**src/rtl/ahb_pkg.sv**
```systemverilog
// ============================================================================
// Module : ahb_pkg
// Brief  : Shared AHB encodings, arbiter states and burst-length lookup.
// Rev    : 1.0 - initial release
// ============================================================================
`default_nettype none

package ahb_pkg;

  typedef enum logic [1:0] {
    HTRANS_IDLE   = 2'd0,
    HTRANS_BUSY   = 2'd1,
    HTRANS_NONSEQ = 2'd2,
    HTRANS_SEQ    = 2'd3
  } htrans_e;

  typedef enum logic [2:0] {
    HBURST_SINGLE = 3'd0,
    HBURST_INCR   = 3'd1,
    HBURST_WRAP4  = 3'd2,
    HBURST_INCR4  = 3'd3,
    HBURST_WRAP8  = 3'd4,
    HBURST_INCR8  = 3'd5,
    HBURST_WRAP16 = 3'd6,
    HBURST_INCR16 = 3'd7
  } hburst_e;

  typedef enum logic [0:0] {
    ARB   = 1'b0,
    BURST = 1'b1
  } arb_state_e;

  localparam int BEAT_CNT_W = 4;

  // Beats remaining after the NONSEQ; undefined-length INCR counts as 0.
  function automatic logic [BEAT_CNT_W-1:0] burst_len_m1(input logic [2:0] burst);
    logic [BEAT_CNT_W-1:0] len_m1;
    len_m1 = '0;
    case (burst)
      HBURST_WRAP4,  HBURST_INCR4:  len_m1 = 4'd3;
      HBURST_WRAP8,  HBURST_INCR8:  len_m1 = 4'd7;
      HBURST_WRAP16, HBURST_INCR16: len_m1 = 4'd15;
      default:                      len_m1 = 4'd0;
    endcase
    return len_m1;
  endfunction

endpackage

`default_nettype wire

```
**src/rtl/ahb_rr_pick.sv**
```systemverilog
// ============================================================================
// Module : ahb_rr_pick
// Brief  : Combinational round-robin picker; first requester after ptr_in.
// Rev    : 1.0 - initial release
// ============================================================================
`default_nettype none

module ahb_rr_pick #(
  parameter int NUM_MASTERS      = 4,
  parameter int MASTER_IDX_WIDTH = 2
) (
  input  logic [NUM_MASTERS-1:0]      req_in,
  input  logic [MASTER_IDX_WIDTH-1:0] ptr_in,
  output logic [NUM_MASTERS-1:0]      pick_oh_out,
  output logic [MASTER_IDX_WIDTH-1:0] pick_idx_out,
  output logic                        pick_valid_out
);

  always_comb begin
    int j;
    logic [MASTER_IDX_WIDTH-1:0] w_idx;
    j              = 0;
    w_idx          = '0;
    pick_oh_out    = '0;
    pick_idx_out   = '0;
    pick_valid_out = 1'b0;
    // The last candidate visited is ptr_in itself, so a lone grantee keeps it.
    for (int i = 1; i <= NUM_MASTERS; i++) begin
      j = int'(ptr_in) + i;
      if (j >= NUM_MASTERS) j = j - NUM_MASTERS;
      w_idx = MASTER_IDX_WIDTH'(j);
      if (!pick_valid_out && req_in[w_idx]) begin
        pick_valid_out     = 1'b1;
        pick_idx_out       = w_idx;
        pick_oh_out        = '0;
        pick_oh_out[w_idx] = 1'b1;
      end
    end
  end

endmodule

`default_nettype wire

```
**src/rtl/ahb_arbiter.sv**
```systemverilog
// ============================================================================
// Module : ahb_arbiter
// Brief  : Round-robin AHB arbiter, re-arbitrating only at burst boundaries.
//          Optional master locking is enabled by defining AHB_LOCK_EN.
// Rev    : 1.0 - initial release
// ============================================================================
`default_nettype none

module ahb_arbiter #(
  parameter int NUM_MASTERS      = 4,
  parameter int MASTER_IDX_WIDTH = 2,
  parameter int DEFAULT_MASTER   = 0
) (
  input  logic                        ahb_clk_in,
  input  logic                        ahb_rst_in,
  input  logic [NUM_MASTERS-1:0]      ahb_busreq_in,
  input  logic [1:0]                  ahb_trans_in,
  input  logic [2:0]                  ahb_burst_in,
  input  logic                        ahb_ready_in,
  input  logic                        ahb_resp_in,
`ifdef AHB_LOCK_EN
  input  logic [NUM_MASTERS-1:0]      ahb_lock_in,
  output logic                        ahb_mastlock_out,
`endif
  output logic [NUM_MASTERS-1:0]      ahb_grant_out,
  output logic [MASTER_IDX_WIDTH-1:0] ahb_master_out,
  output logic [MASTER_IDX_WIDTH-1:0] ahb_master_data_out
);

  import ahb_pkg::*;

  generate
    if (NUM_MASTERS < 2 || NUM_MASTERS > 16) begin : g_bad_num
      $error("ahb_arbiter: NUM_MASTERS must be 2..16");
    end
    if (MASTER_IDX_WIDTH != $clog2(NUM_MASTERS)) begin : g_bad_width
      $error("ahb_arbiter: MASTER_IDX_WIDTH must equal clog2(NUM_MASTERS)");
    end
    if (DEFAULT_MASTER < 0 || DEFAULT_MASTER >= NUM_MASTERS) begin : g_bad_default
      $error("ahb_arbiter: DEFAULT_MASTER out of range");
    end
  endgenerate

  localparam logic [MASTER_IDX_WIDTH-1:0] c_default_idx = MASTER_IDX_WIDTH'(DEFAULT_MASTER);
  localparam logic [NUM_MASTERS-1:0]      c_default_oh  = NUM_MASTERS'(1) << DEFAULT_MASTER;

  arb_state_e                  r_state, w_state_nxt;
  logic [BEAT_CNT_W-1:0]       r_beat_cnt, w_beat_cnt_nxt, w_len_m1;
  logic [MASTER_IDX_WIDTH-1:0] r_rr_ptr, r_grant_idx;
  logic [NUM_MASTERS-1:0]      w_pick_oh;
  logic [MASTER_IDX_WIDTH-1:0] w_pick_idx;
  logic                        w_pick_valid;
  logic                        w_incr_hold, w_lock_hold, w_regrant;

  ahb_rr_pick #(
    .NUM_MASTERS      (NUM_MASTERS),
    .MASTER_IDX_WIDTH (MASTER_IDX_WIDTH)
  ) u_pick (
    .req_in         (ahb_busreq_in),
    .ptr_in         (r_rr_ptr),
    .pick_oh_out    (w_pick_oh),
    .pick_idx_out   (w_pick_idx),
    .pick_valid_out (w_pick_valid)
  );

  always_ff @(posedge ahb_clk_in or posedge ahb_rst_in) begin
    if (ahb_rst_in) begin
      r_state    <= ARB;
      r_beat_cnt <= '0;
    end else begin
      r_state    <= w_state_nxt;
      r_beat_cnt <= w_beat_cnt_nxt;
    end
  end

  always_comb begin
    w_len_m1       = burst_len_m1(ahb_burst_in);
    w_state_nxt    = r_state;
    w_beat_cnt_nxt = r_beat_cnt;
    w_lock_hold    = 1'b0;
    // An error abandons the burst even while HREADY is still low.
    if (ahb_resp_in) begin
      w_beat_cnt_nxt = '0;
      w_state_nxt    = ARB;
    end else if (ahb_ready_in) begin
      case (ahb_trans_in)
        HTRANS_NONSEQ: begin
          w_beat_cnt_nxt = w_len_m1;
          w_state_nxt    = (w_len_m1 > 4'd1) ? BURST : ARB;
        end
        HTRANS_SEQ: begin
          if (r_beat_cnt != '0) w_beat_cnt_nxt = r_beat_cnt - 4'd1;
          // Release one beat early so the next owner's NONSEQ is back-to-back.
          if (r_state == BURST && r_beat_cnt <= 4'd2) w_state_nxt = ARB;
        end
        default: ;
      endcase
    end

    // An undefined-length INCR owner keeps the bus while it keeps requesting.
    w_incr_hold = (r_state == ARB) && !ahb_resp_in &&
                  (r_grant_idx == ahb_master_out) && ahb_busreq_in[r_grant_idx] &&
                  ((ahb_trans_in == HTRANS_SEQ) || (ahb_trans_in == HTRANS_BUSY) ||
                   ((ahb_trans_in == HTRANS_NONSEQ) && (ahb_burst_in == HBURST_INCR)));
`ifdef AHB_LOCK_EN
    w_lock_hold = ahb_lock_in[r_grant_idx];
`endif
    w_regrant = ahb_ready_in && (w_state_nxt == ARB) && !w_incr_hold && !w_lock_hold;
  end

  always_ff @(posedge ahb_clk_in or posedge ahb_rst_in) begin
    if (ahb_rst_in) begin
      ahb_grant_out       <= c_default_oh;
      r_grant_idx         <= c_default_idx;
      r_rr_ptr            <= c_default_idx;
      ahb_master_out      <= c_default_idx;
      ahb_master_data_out <= c_default_idx;
`ifdef AHB_LOCK_EN
      ahb_mastlock_out    <= 1'b0;
`endif
    end else if (ahb_ready_in) begin
      ahb_master_data_out <= ahb_master_out;
      ahb_master_out      <= r_grant_idx;
`ifdef AHB_LOCK_EN
      ahb_mastlock_out    <= ahb_lock_in[r_grant_idx];
`endif
      if (w_regrant) begin
        if (w_pick_valid) begin
          ahb_grant_out <= w_pick_oh;
          r_grant_idx   <= w_pick_idx;
          if (w_pick_idx != r_grant_idx) r_rr_ptr <= w_pick_idx;
        end else begin
          ahb_grant_out <= c_default_oh;
          r_grant_idx   <= c_default_idx;
        end
      end
    end
  end

endmodule

`default_nettype wire

```
**config.mk**
```make
export PLATFORM = ihp-sg13g2
export DESIGN_NAME = ahb_arbiter
export DESIGN_NICKNAME = d
export VERILOG_FILES = /design/src/rtl/ahb_pkg.sv /design/src/rtl/ahb_rr_pick.sv /design/src/rtl/ahb_arbiter.sv
export SDC_FILE = /design/constraint.sdc
export NUM_CORES = 1
export LEC_CHECK = 0
export BUFFER_PORTS_ARGS = -buffer_cell sg13g2_buf_2
export CAP_MARGIN = 20
export CELL_PAD_IN_SITES_DETAIL_PLACEMENT = 1
export CELL_PAD_IN_SITES_GLOBAL_PLACEMENT = 1
export CORE_UTILIZATION = 47
export CTS_BUF_LIST = sg13g2_buf_16
export DETAILED_ROUTE_END_ITERATION = 7
export GPL_ROUTABILITY_DRIVEN = 1
export GPL_TIMING_DRIVEN = 0
export PLACE_DENSITY = 0.92
export SKIP_CTS_REPAIR_TIMING = 1
export SYNTH_ARGS = -nofsm -noshare
export SYNTH_HDL_FRONTEND = slang
export SYNTH_SLANG_ARGS = --single-unit
```
**constraint.sdc**
```tcl
create_clock -name ahb_clk_in -period 2.68 [get_ports ahb_clk_in]
set_input_delay 0.402 -clock ahb_clk_in [delete_from_list [all_inputs] [get_ports ahb_clk_in]]
set_output_delay 0.402 -clock ahb_clk_in [all_outputs]
set_load 0.03 [all_outputs]
```
; ---- After elaboration in Yosys (flattened, before gate mapping)
; Index checks and enable logic that the tools add are counted.
[word_totals]
register_bits = 17
in_bits = 13
output_inout_bits = 8
wordCells = 123
[op_classes]
addsub = 9
magnitude_cmp = 15
eq_ne = 13
n_mux = 46
bitwise_logic = 2
n_reduce_logical = 31
[ops]
columns = cell, count
row1 = $mux 4, 8
row2 = $mux 2, 9
row3 = $mux 1, 17
row4 = $logic_and 1x1->1, 15
row5 = $lt 2x3->1 const B, 5
row6 = $eq 3x3->1 const B, 4
row7 = $pmux 4 s3, 1
row8 = $bmux 1 s2, 5
row9 = $ge 3x3->1 const B, 3
row10 = $demux 1 s2, 4
row11 = $ge 2x1->1 const B, 4
row12 = $pmux 4 s2, 1
row13 = $sub 2x1->2 const B, 4
row14 = $add 2x2->3 const B, 2
row15 = $eq 3x2->1 const B, 2
row16 = $reduce_or 2->1, 3
row17 = $logic_not 1->1, 5
row18 = $add 2x3->4 const B, 1
row19 = $eq 2x2->1 const B, 2
row20 = $ge 4x3->1 const B, 1
row21 = $gt 4x1->1 const B, 1
row22 = $le 4x2->1 const B, 1
row23 = $reduce_and 4->1, 1
row24 = $reduce_bool 4->1, 1
row25 = 14 further kinds, 16

; ---- Longest topological paths before layout
; Gate-level depths: netlist of the first run.
[depth]
depth_word = 17
ltp_mapped = 8
depth_no_buf = 6

; ---- Modules after synthesis
; From an unflattened synthesis of the first run, not the netlist that was laid out.
[unflattened]
cells_unflattened = 132
hier_area_um2 = 2064.7
[modules_own_cells]
columns = mod, instances, cells_per_inst, area_per_inst_um2
row1 = ahb_arbiter, 1, 96, 1696.4
row2 = ahb_rr_pick, 1, 36, 368.2

; ---- Least setup slack after synthesis of the first run
; Ideal clock, no wire load.
[synth_path]
kind = input port to flip-flop
from = input port ahb_busreq_in[1]
to = register r_rr_ptr[1]
setup_time_ps = 123
arrival_time_ps = 1296
setup_slack_ps = 1262
path_stages = 7
path_buffers = 1
cell_sequence = buf_4 inv_1 nand2_1 a221oi_1 xnor2_1 a221oi_1 mux2_1
[synth_between]
elab_chain_len = 14
elab_cells_between_ends = 30
[synth_rtl]
columns = element, line_no
row1 = "start, declared", ahb_arbiter.sv:16  ; input logic [NUM_MASTERS-1:0] ahb_busreq_in,
row2 = $bmux 1 s2, ahb_rr_pick.sv:32  ; if (!pick_valid_out && req_in[w_idx]) begin
row3 = $mux 1 (not written as such), ahb_rr_pick.sv:32
row4 = $mux 1, ahb_rr_pick.sv:32
row5 = $logic_not 1->1, ahb_rr_pick.sv:32
row6 = $logic_and 1x1->1, ahb_rr_pick.sv:32
row7 = $mux 1, ahb_rr_pick.sv:32
row8 = $logic_not 1->1, ahb_rr_pick.sv:32
row9 = $logic_and 1x1->1, ahb_rr_pick.sv:32
row10 = $mux 1, ahb_rr_pick.sv:32
row11 = $logic_not 1->1, ahb_rr_pick.sv:32
row12 = $logic_and 1x1->1, ahb_rr_pick.sv:32
row13 = $mux 2, ahb_rr_pick.sv:32
row14 = $ne 2x2->1, ahb_arbiter.sv:131  ; if (w_pick_idx != r_grant_idx) r_rr_ptr <= w_pick_idx;
row15 = $reduce_and 4->1 (no source line), n/a
row16 = "end signal, assigned", ahb_arbiter.sv:115  ; r_rr_ptr <= c_default_idx;
row17 = "end signal, assigned", ahb_arbiter.sv:131
row18 = "end, declared", ahb_arbiter.sv:49  ; logic [MASTER_IDX_WIDTH-1:0] r_rr_ptr, r_grant_idx;
; Parallel ways exist; a longest one is shown, timed or not. The select of a mux whose other input is x is not followed.
; A chain may end at the register's enable or synchronous reset.

; ---- Worst setup path in the final report of the first run
; Same ends and word-level chain as after synthesis.

==> results of run 1 <==
-- per-stage QoR --
step / instance area (um^2) / cells / setup WS (ns) / power, mW
after floorplan: 1900 / 122 / 1.26 / 0.714
after global placement: 2060 / 139 / 1.11 / 0.790
after detailed placement: 2090 / 143 / 0.863 / 0.815
after CTS: 2330 / 151 / 0.959 / 1.20
after global routing: 2330 / 151 / 0.859 / 1.24
final: 2330 / 151 / 0.929 / 1.19
-- power breakdown --
part,internal (mW),switching (mW)
clock network,0.274,0.0940
registers,0.456,0.0641
logic,0.141,0.163
-- worst register-to-register path, delay by kind of cell (launching register included) --
kind / cells / stage delay [ns]
and+or+nand+nor: 2 / 0.26
muxes: 1 / 0.22
xor gates and xnor gates: 1 / 0.14
AOI/OAI and AO/OA: 2 / 0.55
DFF: 1 / 0.23
-- final timing paths --
kind                                        from                 to  slack, ns
max in group asynchronous             ahb_rst_in  ahb_master_out[1]       1.58
worst max-delay path            ahb_busreq_in[1]        r_rr_ptr[1]       0.93
min in group asynchronous             ahb_rst_in        r_rr_ptr[1]       0.52
worst max register to register       r_rr_ptr[0]        r_rr_ptr[1]       1.16
worst min-delay path            ahb_grant_out[3]   ahb_grant_out[3]       0.30
worst min register to register  ahb_grant_out[3]   ahb_grant_out[3]       0.30
-- registers in the layout, indices dropped and copies added, names as in the netlist --
name and cells:
r_state 1, ahb_grant_out 4, r_beat_cnt 4, ahb_master_data_out 2, r_grant_idx 2, r_rr_ptr 2, ahb_master_out 2
-- cells by family after synthesis --
| group | after synthesis | share of synthesized area, % |
|---|---|---|
| compound gates | 34 | 18.8 |
| xor+xnor | 2 | 1.53 |
| buf+inv | 15 | 5.91 |
| flops | 17 | 43.8 |
| mux | 11 | 10.5 |
| simple gates | 43 | 19.5 |
-- cell type report --
cell class | instances | area share, %
inverters | 11 | 2.57
multi-input cells | 90 | 41.1
clock buffers | 5 | 9.74
clock inverters | 3 | 0.701
flip-flops and latches | 17 | 35.7
repair buffers | 21 | 7.87
plain buffers | 4 | 2.26
-- cells in the mapped netlist --
master and number:
dfrbpq_1 17, o21ai_1 16, inv_1 11, mux2_1 11, nand2_1 10, nor2_1 9, a21oi_1 6, a221oi_1 6
and2_1 4, nor2b_1 4, a21o_1 3, a22oi_1 3, nand2b_1 3, nand3_1 3, or2_1 3, and3_1 2
buf_1 2, nor3_1 2, xnor2_1 2, buf_4 1, buf_8 1, nand4_1 1, nor4_1 1, or4_1 1
-- per-layer routing --
metal,track usage (%),vias up
Metal1,-,503
Metal2,21.1,489
Metal3,7.93,10
Metal4,0,0
Metal5,0,-
==> results.toml, run 1 <==
[yosys]
yosysSeqAreaShare_pct = 43.8
synth_area_mm2 = 0.00190
syn_area_per_cell_um2 = 15.6
synth_seq_cells = 17
syn_inst = 122
synth_nets = 135
netlist.area_leader.share_pct = 43.8
synth_cell_types = 24
netlist_top_cells_area = "dfrbpq_1, mux2_1, o21ai_1"
yosysTopAreaCell = "dfrbpq_1"
yosysWarnings = 1

[global_route]
gr-total-overflow = 0
grt_max_degree = 9
antenna_found_initial = 0
grt_pass1_vias = 1037
grt_usage_pct = 6.82
grt_pass1_wl_um = 6930

[floorplan]
die_x_um = 98.6
core-area_mm2 = 0.00383
die_h_um = 98.6
dieArea_mm2 = 0.00973
core.rowCount = 16
boundaryPins = 21
initial_core_util_pct = 49.7
nWellTaps = 0

[cells_and_area]
insertedDiodeCount = 0
nets = 163
layout.cells.most_common_list = "dfrbpq_1, buf_2, o21ai_1, inv_1, mux2_1"
fillers = 261
multi_input_area_um2 = 958
layout.area.seq_um2 = 833
drive_gt1_share_pct = 15.9
synthToLayoutAreaGrowth_pct = 22.4
fin_util_pct = 60.8

[detailed_routing]
wl_per_cell_um = 29.5
top_layer = "Metal4"
num_vias = 1002
dr.pass1.iters = 4
ant_nets = 0
remaining_drc_errors = 0
wl_metal3_um = 1620
drtIter0Drc = 140
drt_wl_total_um = 4450
avgViaCountPerCell = 6.64
wl_metal4_um = 56
metal2_length_um = 2770

[sta]
fmaxAchievable_mhz = 571
setup_viol = 0
slew_headroom_pct = 87.3
setup-tns-final_ns = 0
drv_fanout = 0
slew_viol_final = 0
timing.final.crit_share_pct = 65.3
hold_ws_ns = 0.304
fin_skew_ns = 0.00147
final-hold-violation-count = 0
worst_pin_slew_ns = 0.317
layout_min_cycle_time_ns = 1.75
rsz0062_at_grt = "false"

[job]
drv_cap = 0

[worst_hold_path]
hold_path_class = "flop to flop"
min_path_cells = 2

[worst_setup_path]
max_stage_delay_ns = 0.33
path_class = "primary input to flop"
crit_path_start_kind = "primary input"
worstPathCellList = "buf_4 -> buf_1 -> inv_1 -> nand2_1 -> a221oi_1 -> xnor2_1 -> a221oi_1 -> mux2_1"
cp_data_required_time_ns = 2.69
cp-end-kind = "flop"
critical-path-slowest-cell = "a221oi_1"
reg2reg_depth = 6
arrival_ns = 1.76
path_depth = 8
path_max_fanout = 8
critical_path_buf_inv_count = 3
path_delay_family = "compound AO/OA/AOI/OAI gates"
crit_path_frequent_cell = "a221oi_1"

[pwr]
p_per_area_mw_per_mm2 = 512
total_leakage_power_nw = 93.3
vdd_ir_drop_max_mv = 2.26

[cts]
cts_tree = "built"
htreeDepth = 2
clk_latency_ns = 0.13
clkTransAtPathRegs_ns = 0.02
clockBufferDepth = 2
cts-root-buf = "buf_16"
cts_inserted_buffers = 5
cts.sinks = 17

[place]
hpwl_um = 3200
port_buffers = 17
gp_congestion = 0.475

[run_status]
status = "completed"
Note: power is estimated with default switching activity, not from simulation.
==> inputs of run 2 (changes only) <==
--- a/config.mk
+++ b/config.mk
@@ -9,12 +9,12 @@
 export CAP_MARGIN = 20
 export CELL_PAD_IN_SITES_DETAIL_PLACEMENT = 1
 export CELL_PAD_IN_SITES_GLOBAL_PLACEMENT = 1
-export CORE_UTILIZATION = 47
+export CORE_UTILIZATION = 39
 export CTS_BUF_LIST = sg13g2_buf_16
 export DETAILED_ROUTE_END_ITERATION = 7
 export GPL_ROUTABILITY_DRIVEN = 1
 export GPL_TIMING_DRIVEN = 0
-export PLACE_DENSITY = 0.92
+export PLACE_DENSITY = 0.82
 export SKIP_CTS_REPAIR_TIMING = 1
 export SYNTH_ARGS = -nofsm -noshare
 export SYNTH_HDL_FRONTEND = slang
==> constraint.sdc (replaced) <==
create_clock -name ahb_clk_in -period 1.59 [get_ports ahb_clk_in]
set_input_delay 0.2385 -clock ahb_clk_in [delete_from_list [all_inputs] [get_ports ahb_clk_in]]
set_output_delay 0.2385 -clock ahb_clk_in [all_outputs]
set_load 0.03 [all_outputs]
==> run 2 against run 1 <==
  * Clock power grew 68%
  * Clock skew shrank 0.0011 ns
  * Critical path type unchanged
  * Highest routed layer unchanged
  * Largest cell class unchanged
  * Critical path depth did not move
==> results.toml, run 2 (synthesis gave the netlist of run 1 again) <==
[cts]
clockBufferDepth = 2
cts.sinks = 17
clk_latency_ns = 0.13
htreeDepth = 2
cts_inserted_buffers = 5
cts-root-buf = "buf_16"
clkTransAtPathRegs_ns = 0.02
cts_tree = "built"

[pwr]
p_per_area_mw_per_mm2 = 846
vdd_ir_drop_max_mv = 3.90
p_total_mw = 1.97
total_leakage_power_nw = 148

[cells_and_area]
stdcell_count = 151
synthToLayoutAreaGrowth_pct = 22.4
nets = 163
layout.area.seq_um2 = 833
layout.cells.most_common_list = "dfrbpq_1, buf_2, o21ai_1, inv_1, mux2_1"
reg_top3 = "ahb_grant_out: 4 flops, r_beat_cnt: 4 flops"
fillers = 345
multi_input_area_um2 = 958
fin_util_pct = 49.2
insertedDiodeCount = 0
drive_gt1_share_pct = 15.9

[worst_setup_path]
path_delay_family = "compound AO/OA/AOI/OAI gates"
arrival_ns = 1.43
max_stage_delay_ns = 0.28
crit_path_start_kind = "primary input"
critical-path-slowest-cell = "a221oi_1"
worstPathCellList = "buf_4 -> buf_1 -> inv_1 -> nand2_1 -> a221oi_1 -> xnor2_1 -> a221oi_1 -> mux2_1"
critical_path_buf_inv_count = 3
cp_data_required_time_ns = 1.60
path_class = "primary input to flop"
crit_path_frequent_cell = "a221oi_1"
cp-end-kind = "flop"
path_max_fanout = 8

[global_route]
gr-total-overflow = 0
use_metal2_pct = 16.5
grt_pass1_wl_um = 6550
grt_usage_pct = 5.53
antenna_found_initial = 0
gr-usage-metal3_pct = 6.88
grt_max_degree = 9
metal4_usage_pct = 0
top_usage_layer = "Metal2"
grt_pass1_vias = 1037

[floorplan]
core.rowCount = 18
initial_core_util_pct = 40.2
die_x_um = 105
nWellTaps = 0
dieArea_mm2 = 0.0110
core-area_mm2 = 0.00474
boundaryPins = 21
die_h_um = 105

[detailed_routing]
avgViaCountPerCell = 6.37
drt_wl_total_um = 3890
remaining_drc_errors = 0
dr.pass1.iters = 4
drtIter0Drc = 122
num_vias = 962
ant_nets = 0
wl_per_cell_um = 25.8

[sta]
layout_min_cycle_time_ns = 1.42
worst_pin_slew_ns = 0.270
fmaxAchievable_mhz = 704
fin_ws_ns = 0.169
slew_headroom_pct = 89.2
final-hold-violation-count = 0
setup_viol = 0
drv_fanout = 0
timing.final.crit_share_pct = 89.4
setup-tns-final_ns = 0
slew_viol_final = 0
rsz0062_at_grt = "false"
fin_skew_ns = 0.000389

[place]
dp_slack_ns = 0.0232
dp.cells = 143
hpwl_um = 2960
port_buffers = 17
gp_congestion = 0.470

[run_status]
status = "completed"

[worst_hold_path]
hold_path_class = "flop to flop"

[job]
drv_cap = 0
==> run 2: metal layers <==
layer | vias up | routed length (um)
Metal4 | 0 | 53
Metal1 | 503 | -
Metal3 | 14 | 1440
Metal2 | 445 | 2390
Metal5 | - | 0
==> run 2: power by group <==
part / switching (mW) / internal (mW) / total (mW)
combinational: 0.250 / 0.237 / 0.487
sequential: 0.0953 / 0.769 / 0.864
clock: 0.157 / 0.463 / 0.620
==> run 2: final timing paths <==
| kind | slack [ns] | depth (start not counted) | end | from |
|---|---|---|---|---|
| min reg2reg | 0.28 | 2 | ahb_grant_out[3] | ahb_grant_out[3] |
| min in group asynchronous | 0.33 | 2 | r_beat_cnt[2] | ahb_rst_in |
| min | 0.28 | 2 | ahb_grant_out[3] | ahb_grant_out[3] |
| max reg2reg | 0.20 | 6 | r_rr_ptr[1] | r_beat_cnt[3] |
| max in group asynchronous | 0.97 | 3 | r_grant_idx[1] | ahb_rst_in |
| max | 0.17 | 8 | r_rr_ptr[1] | ahb_busreq_in[1] |
==> run 2: metrics by stage <==
step / instance area, um^2 / hold WS (ns)
3_3_place_gp: 2060 / 0.275
2_1_floorplan: 1900 / 0.289
3_5_place_dp: 2090 / 0.277
6_report: 2330 / 0.278
5_1_grt: 2330 / 0.298
4_1_cts: 2330 / 0.283
==> run 2: cell type report <==
| type | count | area share [%] |
|---|---|---|
| inverter | 11 | 2.57 |
| sequential | 17 | 35.7 |
| clock buffer | 5 | 9.74 |
| multi-input combinational | 90 | 41.1 |
| clock inverter | 3 | 0.701 |
| timing repair buffer | 21 | 7.87 |
| buffer | 4 | 2.26 |
==> run 2: worst min-delay path, delay by kind of cell (launching register included) <==
| family | cells | cell delay, ns |
|---|---|---|
| AO/OA/AOI/OAI | 1 | 0.04 |
| flip-flops | 1 | 0.17 |
| AND/OR/NAND/NOR | 1 | 0.04 |
